This run uses the ASAP7 PDK with modified .lib files. The gates' delay, capacitance and power values were changed, so the results differ from those of the original ASAP7. The other PDK files (.lef, .gds, wire RC) are unchanged.

[config.mk]
export PLATFORM = asap7
export DESIGN_NAME = st_to_bin
export DESIGN_NICKNAME = d
export VERILOG_FILES = /design/src/rtl/st_to_bin.sv
export SDC_FILE = /design/constraint.sdc
export NUM_CORES = 1
export LEC_CHECK = 0
export BUFFER_PORTS_ARGS = -buffer_cell BUFx2_ASAP7_75t_R
export CAP_MARGIN = 20
export CORE_ASPECT_RATIO = 1.1
export CORE_UTILIZATION = 60
export CORNER = TC
export CTS_BUF_LIST = BUFx8_ASAP7_75t_R
export DETAILED_ROUTE_END_ITERATION = 10
export PLACE_DENSITY = 0.84
export SLEW_MARGIN = 20
export SYNTH_ARGS = -nofsm -noshare
export SYNTH_HDL_FRONTEND = slang
export SYNTH_SLANG_ARGS = --single-unit
export TC_NLDM_LIB_FILES = /design/modified/asap7sc7p5t_AO_RVT_TT_nldm_211120.lib /design/modified/asap7sc7p5t_INVBUF_RVT_TT_nldm_220122.lib /design/modified/asap7sc7p5t_OA_RVT_TT_nldm_211120.lib /design/modified/asap7sc7p5t_SIMPLE_RVT_TT_nldm_211120.lib /design/modified/asap7sc7p5t_SEQ_RVT_TT_nldm_220123.lib
[constraint.sdc]
# times in ps, capacitances in fF
create_clock -name clk -period 410 [get_ports clk]
set_input_delay 20.5 -clock clk [delete_from_list [all_inputs] [get_ports clk]]
set_output_delay 20.5 -clock clk [all_outputs]
set_load 2 [all_outputs]
[src/rtl/st_to_bin.sv]
`timescale 1ns/1ps
// Stochastic-to-binary converter: counts 1s in a unipolar bitstream over WINDOW valid samples.
// Latency: final valid sample at edge t -> bin_out/out_valid visible in the cycle after t.
// Backpressure: none; st_valid gates sampling, idle cycles freeze the window.
module st_to_bin #(
  parameter int WIDTH      = 8,
  parameter int WINDOW     = 255,
  parameter int CONTINUOUS = 0
) (
  input  logic             clk,
  input  logic             reset,
  input  logic             start,
  input  logic             st_in,
  input  logic             st_valid,
  output logic [WIDTH-1:0] bin_out,
  output logic             out_valid,
  output logic             busy
);

  typedef enum logic {IDLE = 1'b0, ACCUM = 1'b1} state_t;

  // sample_cnt value at which the next valid sample closes the window
  localparam logic [WIDTH-1:0] LAST_SAMPLE = WIDTH'(WINDOW - 1);

  state_t           state;
  state_t           state_nxt;
  logic [WIDTH-1:0] ones_cnt;
  logic [WIDTH-1:0] sample_cnt;
  logic             complete;

  // a window closes on the valid sample that brings sample_cnt up to WINDOW
  assign complete = (state == ACCUM) && st_valid && (sample_cnt == LAST_SAMPLE);

  // state register
  always_ff @(posedge clk) begin
    if (reset) state <= IDLE;
    else       state <= state_nxt;
  end

  // next-state: start opens a window; completion stays in ACCUM if continuous or restarted
  always_comb begin
    state_nxt = state;
    case (state)
      IDLE:    if (start) state_nxt = ACCUM;
      ACCUM:   if (complete && (CONTINUOUS == 0) && !start) state_nxt = IDLE;
      default: state_nxt = IDLE;
    endcase
  end

  // outputs decoded from state
  always_comb begin
    busy = (state == ACCUM);
  end

  // window counters: held at zero while idle so entry to ACCUM starts clean;
  // completion and restart both clear, st_in of a restart cycle is dropped
  always_ff @(posedge clk) begin
    if (reset || state == IDLE || complete || start) begin
      ones_cnt   <= '0;
      sample_cnt <= '0;
    end else if (st_valid) begin
      ones_cnt   <= ones_cnt + WIDTH'(st_in);
      sample_cnt <= sample_cnt + 1'b1;
    end
  end

  // result publish: final sample is folded in directly so there is no extra cycle
  always_ff @(posedge clk) begin
    if (reset) begin
      bin_out   <= '0;
      out_valid <= 1'b0;
    end else begin
      out_valid <= complete;
      if (complete) bin_out <= ones_cnt + WIDTH'(st_in);
    end
  end

endmodule

[asap7_excerpts/config.mk]
# Some lines of asap7/config.mk
# A value set with ?= is a default, which the design's own settings replace.
export DONT_USE_CELLS          = *x1p*_ASAP7* *xp*_ASAP7*
export DONT_USE_CELLS          += SDF* ICG*
export IO_PLACER_H             ?= M4
export IO_PLACER_V             ?= M5
export PLACE_DENSITY ?= 0.60
export MIN_ROUTING_LAYER       ?= M2
export MIN_CLK_ROUTING_LAYER   ?= M4
export MAX_ROUTING_LAYER       ?= M7
[asap7_excerpts/tech.lef]
# Some lines of asap7/lef/asap7_tech_1x_201209.lef
LAYER M2
  TYPE ROUTING ;
  DIRECTION HORIZONTAL ;
  WIDTH 0.018 ;
  PITCH 0.045 0.036 ;
END M2
LAYER M3
  TYPE ROUTING ;
  DIRECTION VERTICAL ;
  PITCH 0.036 ;
  WIDTH 0.018 ;
END M3
LAYER M4
  TYPE ROUTING ;
  DIRECTION HORIZONTAL ;
  PITCH 0.048 ;
  WIDTH 0.024 ;
END M4
LAYER M5
  TYPE ROUTING ;
  DIRECTION VERTICAL ;
  PITCH 0.048 ;
  WIDTH 0.024 ;
END M5
LAYER M6
  TYPE ROUTING ;
  DIRECTION HORIZONTAL ;
  PITCH 0.064 ;
  WIDTH 0.032 ;
END M6
LAYER M7
  TYPE ROUTING ;
  DIRECTION VERTICAL ;
  PITCH 0.064 ;
  WIDTH 0.032 ;
  TYPE ROUTING ;
  DIRECTION VERTICAL ;
END M7
# Some lines of asap7/lef/asap7sc7p5t_28_R_1x_220121a.lef
SITE asap7sc7p5t
  CLASS CORE ;
  SIZE 0.054 BY 0.270 ;
END asap7sc7p5t
[asap7_excerpts/setRC.tcl]
# Some lines of asap7/setRC.tcl
# kohm/um and fF/um, for estimates until the routed wires are extracted.
set_layer_rc -layer M2 -resistance 4.62311E-02 -capacitance 1.84542E-01
set_layer_rc -layer M3 -resistance 3.63251E-02 -capacitance 1.53955E-01
set_layer_rc -layer M4 -resistance 2.03083E-02 -capacitance 1.89434E-01
set_layer_rc -layer M5 -resistance 1.93005E-02 -capacitance 1.71593E-01
set_layer_rc -layer M6 -resistance 1.18619E-02 -capacitance 1.76146E-01
set_layer_rc -layer M7 -resistance 1.25311E-02 -capacitance 1.47030E-01
set_wire_rc -signal -resistance 3.23151E-02 -capacitance 1.73323E-01
set_wire_rc -clock -resistance 5.13971E-02 -capacitance 1.44549E-01
[asap7_excerpts/modified/cells.lib]
/* modified .lib (not the original values) */
/* An excerpt, not the whole library; the values are the modified ones that the flow read. Cells:
   for some kinds of gate, the type with the most instances after synthesis of run 1. It also covers
   part of the worst setup path after layout of run 1. Delay tables are given for some arcs of that
   path, cut to the rows and columns near its slews and loads. Where several tables fit an arc's
   edges, the slowest sets its delay; tables that set no delay on this path are left out. The other
   tables are samples, cut to their first index points. All files have the units and conditions of
   the first. Other cells, attributes and tables are omitted. */
/* /design/modified/asap7sc7p5t_AO_RVT_TT_nldm_211120.lib (modified) */
library (asap7sc7p5t_AO_RVT_TT_nldm_211120) {
  delay_model : table_lookup;
  capacitive_load_unit (1,ff);
  leakage_power_unit : "1pW";
  time_unit : "1ps";
  voltage_unit : "1V";
  input_threshold_pct_fall : 50;
  input_threshold_pct_rise : 50;
  nom_voltage : 0.7;
  output_threshold_pct_fall : 50;
  output_threshold_pct_rise : 50;
  slew_lower_threshold_pct_fall : 10;
  slew_lower_threshold_pct_rise : 10;
  slew_upper_threshold_pct_fall : 90;
  slew_upper_threshold_pct_rise : 90;
  lu_table_template (delay_template_7x7_x1) {
    variable_1 : input_net_transition;
    variable_2 : total_output_net_capacitance;
  }
  cell (AO32x1_ASAP7_75t_R) {
    area : 0.11664;
    leakage_power () {
      value : 105.864;
    }
    pin (Y) {
      direction : output;
      function : "(A1 * A2 * A3) + (B1 * B2)";
      max_capacitance : 46.08;
      timing () {
        related_pin : "A1";
        timing_sense : positive_unate;
        timing_type : combinational;
        cell_rise (delay_template_7x7_x1) {
          index_1 ("5, 10, 20");
          index_2 ("0.72, 1.44");
          values ( \
            "24.36, 28.4002", \
            "25.7836, 29.8829", \
            "29.1611, 33.2495" \
          );
        }
      }
    }
    pin (A1) {
      direction : input;
      capacitance : 0.422015;
    }
    pin (A2) {
      direction : input;
      capacitance : 0.350172;
    }
    pin (A3) {
      direction : input;
      capacitance : 0.390875;
    }
    pin (B1) {
      direction : input;
      capacitance : 0.372163;
    }
    pin (B2) {
      direction : input;
      capacitance : 0.336952;
    }
  }
}
/* /design/modified/asap7sc7p5t_INVBUF_RVT_TT_nldm_220122.lib (modified) */
library (asap7sc7p5t_INVBUF_RVT_TT_nldm_211120) {
  lu_table_template (delay_template_7x7_x1) {
    variable_1 : input_net_transition;
    variable_2 : total_output_net_capacitance;
  }
  power_lut_template (power_template_7x7_x1) {
    variable_1 : input_transition_time;
    variable_2 : total_output_net_capacitance;
  }
  cell (BUFx2_ASAP7_75t_R) {
    area : 0.0729;
    leakage_power () {
      value : 80.4913;
    }
    pin (Y) {
      direction : output;
      function : "A";
      max_capacitance : 92.16;
      internal_power () {
        related_pin : "A";
        rise_power (power_template_7x7_x1) {
          index_1 ("5, 10");
          index_2 ("1.44, 2.88");
          values ( \
            "0.14251, 0.149325", \
            "0.139521, 0.145771" \
          );
        }
      }
    }
    pin (A) {
      direction : input;
      capacitance : 0.395366;
    }
  }
  cell (BUFx3_ASAP7_75t_R) {
    area : 0.08748;
    pin (Y) {
      direction : output;
      function : "A";
      max_capacitance : 92.16;
      timing () {
        related_pin : "A";
        timing_sense : positive_unate;
        timing_type : combinational;
        cell_fall (delay_template_7x7_x1) {
          index_1 ("10, 20");
          index_2 ("2.88, 5.76, 11.52");
          values ( \
            "21.3891, 25.2965, 32.236", \
            "25.2059, 29.0917, 35.8551" \
          );
        }
      }
    }
    pin (A) {
      direction : input;
      capacitance : 0.465897;
    }
  }
  cell (INVx1_ASAP7_75t_R) {
    area : 0.04374;
    leakage_power () {
      value : 37.8575;
    }
    pin (Y) {
      direction : output;
      function : "!A";
      max_capacitance : 46.08;
      timing () {
        related_pin : "A";
        timing_sense : negative_unate;
        timing_type : combinational;
        cell_rise (delay_template_7x7_x1) {
          index_1 ("5, 10, 20");
          index_2 ("0.72, 1.44, 2.88");
          values ( \
            "6.21643, 8.85712, 14.018", \
            "7.82942, 10.4543, 15.5816", \
            "10.4339, 13.7417, 19.0481" \
          );
        }
      }
    }
    pin (A) {
      direction : input;
      capacitance : 0.526939;
    }
  }
}
/* /design/modified/asap7sc7p5t_OA_RVT_TT_nldm_211120.lib (modified) */
library (asap7sc7p5t_OA_RVT_TT_nldm_211120) {
  lu_table_template (delay_template_7x7_x1) {
    variable_1 : input_net_transition;
    variable_2 : total_output_net_capacitance;
  }
  cell (OA211x2_ASAP7_75t_R) {
    area : 0.11664;
    pin (Y) {
      direction : output;
      function : "(A1 * B * C) + (A2 * B * C)";
      max_capacitance : 92.16;
      timing () {
        related_pin : "C";
        timing_sense : positive_unate;
        timing_type : combinational;
        when : "(A1 * A2 * B)";
        cell_fall (delay_template_7x7_x1) {
          index_1 ("20, 40, 80, 160");
          index_2 ("1.44, 2.88");
          values ( \
            "53.8931, 59.108", \
            "63.7107, 68.9179", \
            "82.0369, 87.3288", \
            "110.719, 116.602" \
          );
        }
      }
    }
    pin (A1) {
      direction : input;
      capacitance : 0.468568;
    }
    pin (A2) {
      direction : input;
      capacitance : 0.496232;
    }
    pin (B) {
      direction : input;
      capacitance : 0.37806;
    }
    pin (C) {
      direction : input;
      capacitance : 0.388276;
    }
  }
  cell (OAI21x1_ASAP7_75t_R) {
    area : 0.11664;
    leakage_power () {
      value : 106.465;
    }
    pin (Y) {
      direction : output;
      function : "(!A1 * !A2) + (!B)";
      max_capacitance : 46.08;
    }
    pin (A1) {
      direction : input;
      capacitance : 1.0679;
    }
    pin (A2) {
      direction : input;
      capacitance : 0.914397;
    }
    pin (B) {
      direction : input;
      capacitance : 1.20066;
    }
  }
}
/* /design/modified/asap7sc7p5t_SIMPLE_RVT_TT_nldm_211120.lib (modified) */
library (asap7sc7p5t_SIMPLE_RVT_TT_nldm_211120) {
  lu_table_template (delay_template_7x7_x1) {
    variable_1 : input_net_transition;
    variable_2 : total_output_net_capacitance;
  }
  power_lut_template (power_template_7x7_x1) {
    variable_1 : input_transition_time;
    variable_2 : total_output_net_capacitance;
  }
  cell (AND3x1_ASAP7_75t_R) {
    area : 0.08748;
    leakage_power () {
      value : 65.494;
    }
    pin (Y) {
      direction : output;
      function : "(A * B * C)";
      max_capacitance : 46.08;
    }
    pin (A) {
      direction : input;
      capacitance : 0.460009;
    }
    pin (B) {
      direction : input;
      capacitance : 0.431352;
    }
    pin (C) {
      direction : input;
      capacitance : 0.430786;
    }
  }
  cell (AND4x2_ASAP7_75t_R) {
    area : 0.11664;
    pin (Y) {
      direction : output;
      function : "(A * B * C * D)";
      max_capacitance : 92.16;
      timing () {
        related_pin : "D";
        timing_sense : positive_unate;
        timing_type : combinational;
        cell_fall (delay_template_7x7_x1) {
          index_1 ("10, 20, 40");
          index_2 ("5.76, 11.52");
          values ( \
            "33.5286, 44.9317", \
            "37.9349, 49.3359", \
            "45.9734, 57.2642" \
          );
        }
      }
    }
    pin (A) {
      direction : input;
      capacitance : 0.4634;
    }
    pin (B) {
      direction : input;
      capacitance : 0.429901;
    }
    pin (C) {
      direction : input;
      capacitance : 0.427973;
    }
    pin (D) {
      direction : input;
      capacitance : 0.441336;
    }
  }
  cell (NAND2x1_ASAP7_75t_R) {
    area : 0.08748;
    leakage_power () {
      value : 46.5301;
    }
    pin (Y) {
      direction : output;
      function : "(!A) + (!B)";
      max_capacitance : 46.08;
      timing () {
        related_pin : "A";
        timing_sense : negative_unate;
        timing_type : combinational;
        cell_rise (delay_template_7x7_x1) {
          index_1 ("5, 10, 20");
          index_2 ("0.72, 1.44, 2.88");
          values ( \
            "9.44316, 12.1406, 17.4017", \
            "11.0042, 13.7901, 19.0337", \
            "14.3331, 17.0666, 22.3752" \
          );
        }
      }
      internal_power () {
        related_pin : "B";
        rise_power (power_template_7x7_x1) {
          index_1 ("5, 10, 20");
          index_2 ("0.72, 1.44");
          values ( \
            "0.265636, 0.276203", \
            "0.255186, 0.263465", \
            "0.244848, 0.251147" \
          );
        }
      }
    }
    pin (A) {
      direction : input;
      capacitance : 0.960478;
    }
    pin (B) {
      direction : input;
      capacitance : 0.960621;
    }
  }
  cell (NOR2x1_ASAP7_75t_R) {
    area : 0.08748;
    leakage_power () {
      value : 44.3139;
    }
    pin (Y) {
      direction : output;
      function : "(!A * !B)";
      max_capacitance : 46.08;
      timing () {
        related_pin : "A";
        timing_sense : negative_unate;
        timing_type : combinational;
        cell_rise (delay_template_7x7_x1) {
          index_1 ("5, 10");
          index_2 ("0.72, 1.44");
          values ( \
            "13.3894, 17.437", \
            "15.5586, 19.6382" \
          );
        }
      }
    }
    pin (A) {
      direction : input;
      capacitance : 0.791074;
    }
    pin (B) {
      direction : input;
      capacitance : 0.803572;
    }
  }
  cell (OR4x1_ASAP7_75t_R) {
    area : 0.10206;
    leakage_power () {
      value : 40.8604;
    }
    pin (Y) {
      direction : output;
      function : "(A) + (B) + (C) + (D)";
      max_capacitance : 46.08;
    }
    pin (A) {
      direction : input;
      capacitance : 0.61406;
    }
    pin (B) {
      direction : input;
      capacitance : 0.568411;
    }
    pin (C) {
      direction : input;
      capacitance : 0.56421;
    }
    pin (D) {
      direction : input;
      capacitance : 0.584249;
    }
  }
  cell (OR5x1_ASAP7_75t_R) {
    area : 0.11664;
    pin (Y) {
      direction : output;
      function : "(A) + (B) + (C) + (D) + (E)";
      max_capacitance : 46.08;
      timing () {
        related_pin : "A";
        timing_sense : positive_unate;
        timing_type : combinational;
        cell_fall (delay_template_7x7_x1) {
          index_1 ("20, 40, 80, 160");
          index_2 ("0.72, 1.44, 2.88, 5.76");
          values ( \
            "43.2362, 48.1882, 56.1014, 69.0396", \
            "49.1203, 53.8871, 61.7741, 74.8982", \
            "58.9447, 64.005, 72.0592, 85.2069", \
            "73.4641, 78.5268, 86.6036, 99.7953" \
          );
        }
      }
      timing () {
        related_pin : "D";
        timing_sense : positive_unate;
        timing_type : combinational;
        cell_fall (delay_template_7x7_x1) {
          index_1 ("10, 20, 40");
          index_2 ("0.72, 1.44");
          values ( \
            "49.9502, 54.9029", \
            "52.153, 57.0861", \
            "56.0217, 60.9693" \
          );
        }
      }
    }
    pin (A) {
      direction : input;
      capacitance : 0.532161;
    }
    pin (B) {
      direction : input;
      capacitance : 0.483757;
    }
    pin (C) {
      direction : input;
      capacitance : 0.482046;
    }
    pin (D) {
      direction : input;
      capacitance : 0.482695;
    }
    pin (E) {
      direction : input;
      capacitance : 0.521122;
    }
  }
  cell (XOR2x2_ASAP7_75t_R) {
    area : 0.16038;
    leakage_power () {
      value : 119.647;
    }
    pin (Y) {
      direction : output;
      function : "(A * !B) + (!A * B)";
      max_capacitance : 92.16;
      timing () {
        related_pin : "A";
        timing_sense : positive_unate;
        timing_type : combinational;
        when : "!B";
        cell_rise (delay_template_7x7_x1) {
          index_1 ("5, 10");
          index_2 ("1.44, 2.88");
          values ( \
            "25.757, 30.1253", \
            "27.1058, 31.4711" \
          );
        }
      }
    }
    pin (A) {
      direction : input;
      capacitance : 0.782711;
    }
    pin (B) {
      direction : input;
      capacitance : 0.826226;
    }
  }
}
/* /design/modified/asap7sc7p5t_SEQ_RVT_TT_nldm_220123.lib (modified) */
library (asap7sc7p5t_SEQ_RVT_TT_nldm_220123) {
  lu_table_template (delay_template_7x7) {
    variable_1 : input_net_transition;
    variable_2 : total_output_net_capacitance;
  }
  power_lut_template (passive_power_template_7x1) {
    variable_1 : input_transition_time;
  }
  cell (DFFHQNx1_ASAP7_75t_R) {
    area : 0.2916;
    leakage_power () {
      value : 179.195;
    }
    pin (QN) {
      direction : output;
      function : "IQN";
      max_capacitance : 46.08;
      timing () {
        related_pin : "CLK";
        timing_sense : non_unate;
        timing_type : rising_edge;
        cell_fall (delay_template_7x7) {
          index_1 ("5, 10, 20, 40");
          index_2 ("2.88, 5.76");
          values ( \
            "83.7018, 101.347", \
            "86.17, 103.816", \
            "90.8151, 108.465", \
            "98.8066, 116.46" \
          );
        }
      }
    }
    pin (CLK) {
      direction : input;
      capacitance : 0.360799;
      internal_power () {
        when : "(!D * !QN)";
        fall_power (passive_power_template_7x1) {
          index_1 ("5, 10, 20");
          values ( \
            "0.464808, 0.462028, 0.45725" \
          );
        }
      }
    }
    pin (D) {
      direction : input;
      capacitance : 0.424705;
    }
    ff (IQN,IQNN) {
      clocked_on : "CLK";
      next_state : "!D";
    }
  }
}
Results with the modified .lib:
# --- Cells and area after synthesis of run 1, for the excerpt's cell types ---
synth_cell_usage:
  columns: ["cell_type", "n", "area_um2"]
  rows:
  - ["DFFHQNx1", 26, 7.582]
  - ["INVx1", 18, 0.787]
  - ["BUFx2", 15, 1.094]
  - ["NAND2x1", 13, 1.137]
  - ["AND3x1", 12, 1.050]
  - ["OR4x1", 9, 0.919]
  - ["OR5x1", 6, 0.700]
  - ["OAI21x1", 5, 0.583]
  - ["NOR2x1", 5, 0.437]
  - ["XOR2x2", 4, 0.642]
  - ["AO32x1", 3, 0.350]
  - ["OA211x2", 3, 0.350]
  - ["AND4x2", 1, 0.117]
  - ["BUFx3", 1, 0.087]
  - ["other types (9)", 30, 3.280]
  - ["all cells", 151, 19.114]

# --- Slew, load and delay along the final worst setup path of run 1 ---
# With extracted wires. A load is pins plus wire; the timer also models wire resistance, so a delay can differ from the table's value at that load.
layout_path_start:
  kind: "register to register"
  launch_clock_arrival_ps: 45.6
layout_arcs:
  columns: ["cell_type", "pins", "edge_in_out", "input_wire_delay_ps", "input_slew_ps", "output_load_fF", "arc_delay_ps"]
  rows:
  - ["DFFHQNx1", "CLK->QN", "rise->fall", 0.0, 16.2, 3.95, 95.5]
  - ["OR5x1", "A->Y", "fall->fall", 0.2, 61.2, 1.59, 60.0]
  - ["OR5x1", "D->Y", "fall->fall", 0.3, 25.6, 0.49, 51.6]
  - ["BUFx3", "A->Y", "fall->fall", 0.0, 16.4, 11.36, 33.4]
  - ["AND4x2", "D->Y", "fall->fall", 0.2, 33.4, 9.08, 48.6]
  - ["OA211x2", "C->Y", "fall->fall", 2.6, 44.6, 0.54, 62.6]
layout_capture:
  arrival_time_ps: 400.6
  t_required_ps: 450.1
  setup_slack_ps: 49.4

Results with the modified .lib:
==> results of run 1 <==
-- repair_timing --
item,4_1_cts,5_1_grt
setup endpoints to repair,0,0
resized for setup,0,0
endpoints found under the hold margin,2,0
hold buffers,1,0
-- registers in the layout (all words and copies together) (netlist names) --
name	count
ones_cnt	8
out_valid	1
busy	1
sample_cnt	8
bin_out	8
-- logic make-up (layout without fill, tap and decap cells) --
kind of cell	Yosys count	count (layout)	synth area share
compound gates	20	20	0.122
buf+inv	37	41	0.126
simple gates	61	61	0.297
flops	26	26	0.397
xor+xnor	7	7	0.0587
-- report_power, final --
group | switching, mW | internal, mW | total, mW
Combinational | 0.00332 | 0.00273 | 0.00606
Sequential | 0.000301 | 0.0611 | 0.0614
Clock | 0.0192 | 0.0212 | 0.0405
-- final cells by class --
class / count / area (um2) / area share
timing repair buffer: 19 / 1.44 / 0.0695
multi-input combinational: 88 / 9.13 / 0.440
inverter: 18 / 0.787 / 0.0379
sequential: 26 / 7.58 / 0.365
clock buffer: 3 / 0.525 / 0.0253
tap: 42 / 1.22 / 0.0590
clock inverter: 1 / 0.0729 / 0.00351
-- critical path: stages, from the launching register on --
cell and delay, ps:
DFFHQNx1 96, OR5x1 60, OR5x1 52, BUFx3 33
AND4x2 49, OA211x2 63
-- cell usage in the layout (no fill, tap or decap), types with 4 or more instances in the layout --
cell type,netlist,routed
AND2x2,7,7
NAND2x1,13,13
OR3x1,5,5
AND3x1,12,12
OAI21x1,5,5
OR5x1,6,6
INVx1,18,18
BUFx2,15,15
BUFx3,1,4
DFFHQNx1,26,26
NOR2x1,5,5
XOR2x2,4,4
OR4x1,9,9
-- worst paths after layout --
path	slack [ps]	from	to
worst min-delay path	2	reset	bin_out[3]$_SDFFE_PP0P_
worst max-delay path	49	sample_cnt[2]$_SDFFE_PP0P_	ones_cnt[6]$_SDFFE_PP0P_
worst min register to register	83	bin_out[6]$_SDFFE_PP0P_	bin_out[6]$_SDFFE_PP0P_
worst max register to register	49	sample_cnt[2]$_SDFFE_PP0P_	ones_cnt[6]$_SDFFE_PP0P_
-- synthesized netlist by cell type --
| cell | count |
|---|---|
| OA21x2 | 2 |
| OR5x1 | 6 |
| OA211x2 | 3 |
| BUFx2 | 15 |
| OAI21x1 | 5 |
| OR4x1 | 9 |
| AO31x2 | 1 |
| AO21x1 | 3 |
| XOR2x2 | 4 |
| DFFHQNx1 | 26 |
| BUFx6f | 3 |
| XNOR2x2 | 3 |
| BUFx3 | 1 |
| INVx1 | 18 |
| AND3x1 | 12 |
| AND2x2 | 7 |
| AO32x1 | 3 |
| AND4x2 | 1 |
| OR2x2 | 3 |
| AOI21x1 | 3 |
| NOR2x1 | 5 |
| NAND2x1 | 13 |
| OR3x1 | 5 |
-- metal layers --
| layer | vias up | part of all wire |
|---|---|---|
| M4 | 8 | 0.056 |
| M2 | 623 | 0.38 |
| M5 | 0 | 0.022 |
| M7 | - | 0 |
| M3 | 34 | 0.54 |
| M1 | 508 | - |
| M6 | 0 | 0 |
==> results.cfg, run 1 <==
[routing]
vias = 1173
wl_um = 269
drc = 0
detail_route.wl_per_cell_um = 1.37
antenna_left = 0
drt_iter0_drc = 51
wl_m4_um = 15
first_pass_iters = 3
via_per_inst = 5.95
m2Wirelength_um = 103
dr_wl_m3_um = 144

[clock_tree]
postCtsSetupBuffers = 0
cts_sinks = 26
ctsLongestPathBuffers = 2
clk_latency_ps = 46
cts_tree = built
cts_buffers = 3
clockRootBuffer = BUFx8
cts.htree.levels = 1
path_clk_slew_ps = 17

[run]
maxCapViolations = 0

[sta]
fin_crit_sh = 0.879
rsz0062_at_grt = false
fmax_mhz = 2770
fin_crit_ps = 361
worst_slew_pin_slew_ps = 135
hold_violations = 0
setup_violations = 0
holdWs_ps = 2.36
fin_setup_tns_ps = 0
finClkSkew_ps = 2.00
max_slew_margin = 0.579
maxSlewViolCount = 0
fin_ws_ps = 49.4

[pwr]
vdd_ir_drop_max_mv = 3.77
p_total_uw = 108
power_density_nw_per_um2 = 5200
p_leak_nw = 12.5

[synthesis]
synthTopCellsByArea = DFFHQNx1, NAND2x1, BUFx2, AND3x1, OR4x1
yosys.area.top_type = DFFHQNx1
synth_nets = 156
postSynthAreaPerCell_um2 = 0.127
ys_warn_count = 1
syn_inst = 151
synth_cell_types = 23
synth_top_area_share = 0.397
seq_area_frac_synth = 0.397
ys_ff_latch = 26
netlist_area_um2 = 19.1

[final_layout]
nNetsFinal = 161
drive_gt1_frac = 0.303
area_growth_pct = 8.62
stdcell_count = 197
post-route-util = 0.685
antenna_cells = 0
nFillCells = 150
finalInstanceArea_um2 = 20.8

[setup_path]
cp_max_fo = 16
critical_path_arrival_ps = 401
cp-end-kind = register
ff2ff_path_depth = 5
startpoint_type = register
path_class = reg -> reg
required_ps = 450

[worst_hold_path]
hold_class = in -> reg
min_path_cells = 3

[die]
num_io_pins = 15
die_h_um = 7.92
die_area_um2 = 58.5
rows = 21
initial_core_util = 0.631
core_region_area_um2 = 30.3
fp.dieW_um = 7.38

[global_routing]
grt_pass1_vias = 1119
m3_usage = 0.136
grt_use_m2 = 0.116
grt_busiest_layer = M3
grt.overflow.total = 0
grt_pass1_wl_um = 448
grt_max_degree = 17
m4_usage = 0.0172
grt_usage = 0.0590

[placement]
portBuffers = 14
routabilityCongestion = 0.476
dp_hpwl_um = 208
pre_cts_slack_ps = 53.7
dp.cells = 192
dpl_cell_area_um2 = 20.1

[status]
outcome = finished clean
Note: power is estimated with default switching activity, not from simulation.
==> run 2: changes to the inputs <==
--- a/config.mk
+++ b/config.mk
@@ -8,11 +8,11 @@
 export BUFFER_PORTS_ARGS = -buffer_cell BUFx2_ASAP7_75t_R
 export CAP_MARGIN = 20
 export CORE_ASPECT_RATIO = 1.1
-export CORE_UTILIZATION = 60
+export CORE_UTILIZATION = 35
 export CORNER = TC
 export CTS_BUF_LIST = BUFx8_ASAP7_75t_R
 export DETAILED_ROUTE_END_ITERATION = 10
-export PLACE_DENSITY = 0.84
+export PLACE_DENSITY = 0.56
 export SLEW_MARGIN = 20
 export SYNTH_ARGS = -nofsm -noshare
 export SYNTH_HDL_FRONTEND = slang
Results with the modified .lib:
==> run 2 against run 1 <==
  * Sequential power is essentially flat
  * Die area grew 51%
  * Clock-buffer cell count is the same
  * Highest routed layer unchanged
  * Critical endpoint is now ones_cnt[5]$_SDFFE_PP0P_
  * Register-to-register slack gained 7 ps
  * Non-clock buffer count is the same
  * Combinational power is essentially flat
  * Critical path depth shrank 1
  * Design area grew 2.0%
==> results.cfg, run 2 (synthesis gave the netlist of run 1 again) <==
[status]
outcome = finished clean

[sta]
fmax_mhz = 2830
setup_violations = 0
maxSlewViolCount = 0
rsz0062_at_grt = false
fin_crit_sh = 0.862
fin_ws_ps = 56.7
hold_violations = 0
max_slew_margin = 0.589
finClkSkew_ps = 1.90
fin_setup_tns_ps = 0
worst_slew_pin_slew_ps = 131
fin_crit_ps = 353

[die]
num_io_pins = 15
die_h_um = 9.75
fp.dieW_um = 9.05
initial_core_util = 0.360
rows = 28
core_region_area_um2 = 53.1
die_area_um2 = 88.2

[final_layout]
top_regs = bin_out x8, ones_cnt x8, sample_cnt x8
layout_common_cells = DFFHQNx1, INVx1, BUFx2
area_growth_pct = 10.8
nNetsFinal = 161
multi_input_area_um2 = 9.13
register_area_um2 = 7.58
final_common_cell = DFFHQNx1
antenna_cells = 0
drive_gt1_frac = 0.303
finalInstanceArea_um2 = 21.2
post-route-util = 0.399
nFillCells = 252

[clock_tree]
path_clk_slew_ps = 17
post_cts_resized = 0
cts.htree.levels = 1
cts_sinks = 26
clockRootBuffer = BUFx8
cts_tree = built
ctsLongestPathBuffers = 2
clk_latency_ps = 47
cts_buffers = 3

[setup_path]
required_ps = 451
cp-end-kind = register
critical_path_arrival_ps = 394
cp_max_fo = 16
path_class = reg -> reg
startpoint_type = register

[routing]
drc = 0
antenna_left = 0
drt_iter0_drc = 34
detail_route.wl_per_cell_um = 1.30
wl_um = 274
vias = 1176
via_per_inst = 5.57
first_pass_iters = 2

[pwr]
vdd_ir_drop_max_mv = 1.36
p_leak_nw = 12.5
p_total_uw = 109
power_density_nw_per_um2 = 5130

[worst_hold_path]
hold_class = in -> reg

[placement]
dpl_cell_area_um2 = 20.5
dp_hpwl_um = 209
portBuffers = 14
pre_cts_slack_ps = 57.3
routabilityCongestion = 0.503

[global_routing]
grt_max_degree = 17
grt.overflow.total = 0
grt_pass1_vias = 1107
grt_pass1_wl_um = 459
grt_usage = 0.0401

[run]
maxCapViolations = 0
-- run 2: cell counts in the layout (fill, tap and decap cells not counted) --
No cell type changed its count.
-- run 2: layout make-up --
type                    instances  share of cell area
well taps                      56              0.0771
flip-flops and latches         26               0.358
multi-input cells              88               0.431
inverters                      18              0.0372
repair buffers                 19              0.0682
clock inverters                 1             0.00344
clock buffers                   3              0.0248
-- run 2: metrics by stage --
| stage | cells | hold slack, ps |
|---|---|---|
| floorplan | 151 | 37.2 |
| global placement | 206 | 40.4 |
| detailed placement | 206 | 40.2 |
| CTS | 211 | 2.19 |
| global route | 211 | 3.58 |
| finish | 211 | 2.03 |
-- run 2: repair_timing --
item | in CTS | in global routing
setup buffers | 0 | 0
hold buffers | 1 | 0
hold endpoints to repair | 2 | 0
-- run 2: path summary, 6_finish.rpt --
kind | from | to | slack [ps] | depth (start not counted)
worst max-delay path | sample_cnt[2]$_SDFFE_PP0P_ | ones_cnt[5]$_SDFFE_PP0P_ | 57 | 4
worst min-delay path | reset | bin_out[3]$_SDFFE_PP0P_ | 2 | 3
worst max register to register | sample_cnt[2]$_SDFFE_PP0P_ | ones_cnt[5]$_SDFFE_PP0P_ | 57 | 4
worst min register to register | bin_out[3]$_SDFFE_PP0P_ | bin_out[3]$_SDFFE_PP0P_ | 82 | 3
-- run 2: critical path, cell delays in order (launching register included) --
cell	delay, ps
DFFHQNx1	96
OR5x1	59
OR5x1	75
AND4x2	55
OA211x2	62
-- run 2: per-layer routing --
layer / up-vias / global-route usage / wire, um
M4: 11 / 0.0116 / 14
M2: 621 / 0.0911 / 114
M7: - / 0 / 0
M5: 0 / 0.0162 / 9
M6: 0 / 0 / 0
M3: 36 / 0.0768 / 136
M1: 508 / - / -
-- run 2: report_power, final --
group	switching (mW)	internal [mW]	total, mW
Combinational	0.00333	0.00273	0.00607
Sequential	0.000293	0.0611	0.0614
Clock	0.0200	0.0213	0.0412
Total	0.0236	0.0851	0.109
==> run 3: changes to the inputs <==
--- a/config.mk
+++ b/config.mk
@@ -5,7 +5,7 @@
 export SDC_FILE = /design/constraint.sdc
 export NUM_CORES = 1
 export LEC_CHECK = 0
-export BUFFER_PORTS_ARGS = -buffer_cell BUFx2_ASAP7_75t_R
+export BUFFER_PORTS_ARGS = -buffer_cell BUFx4_ASAP7_75t_R
 export CAP_MARGIN = 20
 export CORE_ASPECT_RATIO = 1.1
 export CORE_UTILIZATION = 35
Results with the modified .lib:
==> run 3 against run 2 <==
  * Die area did not move
  * Flip-flop and latch count did not move
  * Design area rose by 1.9%
  * Combinational power rose by 7.2%
  * Non-clock buffer count did not move
  * Via count rose by 3.9%
  * Clock skew rose by 0.051 ps
  * Utilization rose by 0.77 points
  * Setup slack improved by 0.68 ps
  * First-iteration DRC count fell by 74%
  * Largest power group unchanged
==> results.cfg, run 3 (synthesis gave the netlist of run 1 again) <==
[routing]
via_per_inst = 5.79
detail_route.wl_per_cell_um = 1.32
drc = 0
drt_iter0_drc = 9
first_pass_iters = 2
vias = 1222
wl_um = 278
antenna_left = 0

[clock_tree]
ctsLongestPathBuffers = 2
path_clk_slew_ps = 17
hold_buffers = 1
clk_latency_ps = 47
post_cts_resized = 0
clockRootBuffer = BUFx8
cts_tree = built
cts.htree.levels = 1
postCtsSetupBuffers = 0
cts_buffers = 3
cts_sinks = 26

[setup_path]
ff2ff_path_depth = 4
critical_path_arrival_ps = 393
r2r-start = sample_cnt[2]$_SDFFE_PP0P_
crit_chain = OR5x1, OR5x1, AND4x2, OA211x2
crit_slowest_cell = DFFHQNx1
cp_common_cell = OR5x1
max_stage_delay_ps = 96
path_delay_family = simple AND/OR/NAND/NOR gates
cp-end-kind = register
critical_path_buf_inv_count = 0
cp_max_fo = 16
regToRegSetupSlack_ps = 57
startpoint = sample_cnt[2]$_SDFFE_PP0P_
path_class = reg -> reg
required_ps = 450
r2r-end = ones_cnt[6]$_SDFFE_PP0P_
startpoint_type = register

[worst_hold_path]
min_path_cells = 3
holdCritStartpoint = reset
hold_class = in -> reg
worstHoldEndpoint = bin_out[3]$_SDFFE_PP0P_

[global_routing]
grt_pass1_wl_um = 458
grt.overflow.total = 0
grt_pass1_vias = 1093
grt_usage = 0.0400
grt_max_degree = 17

[sta]
finClkSkew_ps = 1.95
setup_violations = 0
fin_crit_sh = 0.860
rsz0062_at_grt = false
fin_setup_tns_ps = 0
fin_crit_ps = 353
hold_violations = 0
max_slew_margin = 0.585
worst_slew_pin_slew_ps = 133
maxSlewViolCount = 0
holdWs_ps = 3.60
fmax_mhz = 2840

[die]
rows = 28
die_h_um = 9.75
num_io_pins = 15
initial_core_util = 0.360
fp.dieW_um = 9.05
core_region_area_um2 = 53.1
die_area_um2 = 88.2

[final_layout]
antenna_cells = 0
final_common_cell = DFFHQNx1
stdcell_count = 211
nNetsFinal = 161
area_growth_pct = 12.9
nFillCells = 263
layout_common_cells = DFFHQNx1, INVx1, BUFx4
top_regs = bin_out x8, ones_cnt x8, sample_cnt x8
drive_gt1_frac = 0.303

[run]
maxCapViolations = 0

[pwr]
vdd_ir_drop_max_mv = 1.24
p_leak_nw = 13.2
power_density_nw_per_um2 = 5090

[status]
outcome = finished clean

[placement]
portBuffers = 14
routabilityCongestion = 0.497
dp_hpwl_um = 208
dp.cells = 206
[run 3: changes by cell type in the layout (fill, tap and decap cells not counted)]
cell | before | now
BUFx4 | 0 | 14
BUFx2 | 15 | 1
[run 3: worst reg2reg max path, stage by stage (launching register included)]
cell and delay [ps]:
DFFHQNx1 96, OR5x1 58, OR5x1 75, AND4x2 56, OA211x2 62
[run 3: cell type report]
type | instances | area, um2 | area share
Clock buffer | 3 | 0.525 | 0.0243
Sequential cell | 26 | 7.58 | 0.351
Timing Repair Buffer | 19 | 1.85 | 0.0858
Clock inverter | 1 | 0.0729 | 0.00338
Multi-Input combinational cell | 88 | 9.13 | 0.423
Tap cell | 56 | 1.63 | 0.0757
Inverter | 18 | 0.787 | 0.0365
[run 3: layer usage]
metal | track usage | part of all wire | up-vias | wire length, um
M7 | 0 | 0 | - | 0
M6 | 0 | 0 | 0 | 0
M5 | 0.0157 | 0.025 | 0 | 7
M4 | 0.0130 | 0.058 | 10 | 16
M3 | 0.0747 | 0.49 | 42 | 135
M2 | 0.0922 | 0.43 | 662 | 119
M1 | - | - | 508 | -
[run 3: stage by stage]
stage | setup slack, ps | cell area, um2 | power, mW | util
after floorplan | 87.2 | 19.1 | 0.0686 | -
after global placement | 64.7 | 20.9 | 0.0699 | 0.394
after detailed placement | 58.6 | 20.9 | 0.0700 | 0.394
after CTS | 55.9 | 21.6 | 0.111 | 0.407
after global routing | 43.2 | 21.6 | 0.113 | 0.407
final | 57.4 | 21.6 | 0.110 | 0.407
[run 3: power breakdown]
| part | leakage [nW] | switching, mW | internal (mW) |
|---|---|---|---|
| Clock | 0.479 | 0.0206 | 0.0213 |
| Sequential | 4.44 | 0.000297 | 0.0611 |
| Combinational | 8.27 | 0.00336 | 0.00315 |
[run 3: worst max path at each step]
stage / end / slack, ps / depth (start not counted)
after floorplan: bin_out[1]$_SDFFE_PP0P_ / 87 / 6
after global placement: ones_cnt[5]$_SDFFE_PP0P_ / 65 / 4
after detailed placement: ones_cnt[5]$_SDFFE_PP0P_ / 59 / 4
after CTS: ones_cnt[6]$_SDFFE_PP0P_ / 56 / 4
after global routing: ones_cnt[6]$_SDFFE_PP0P_ / 43 / 4
final: ones_cnt[6]$_SDFFE_PP0P_ / 57 / 4
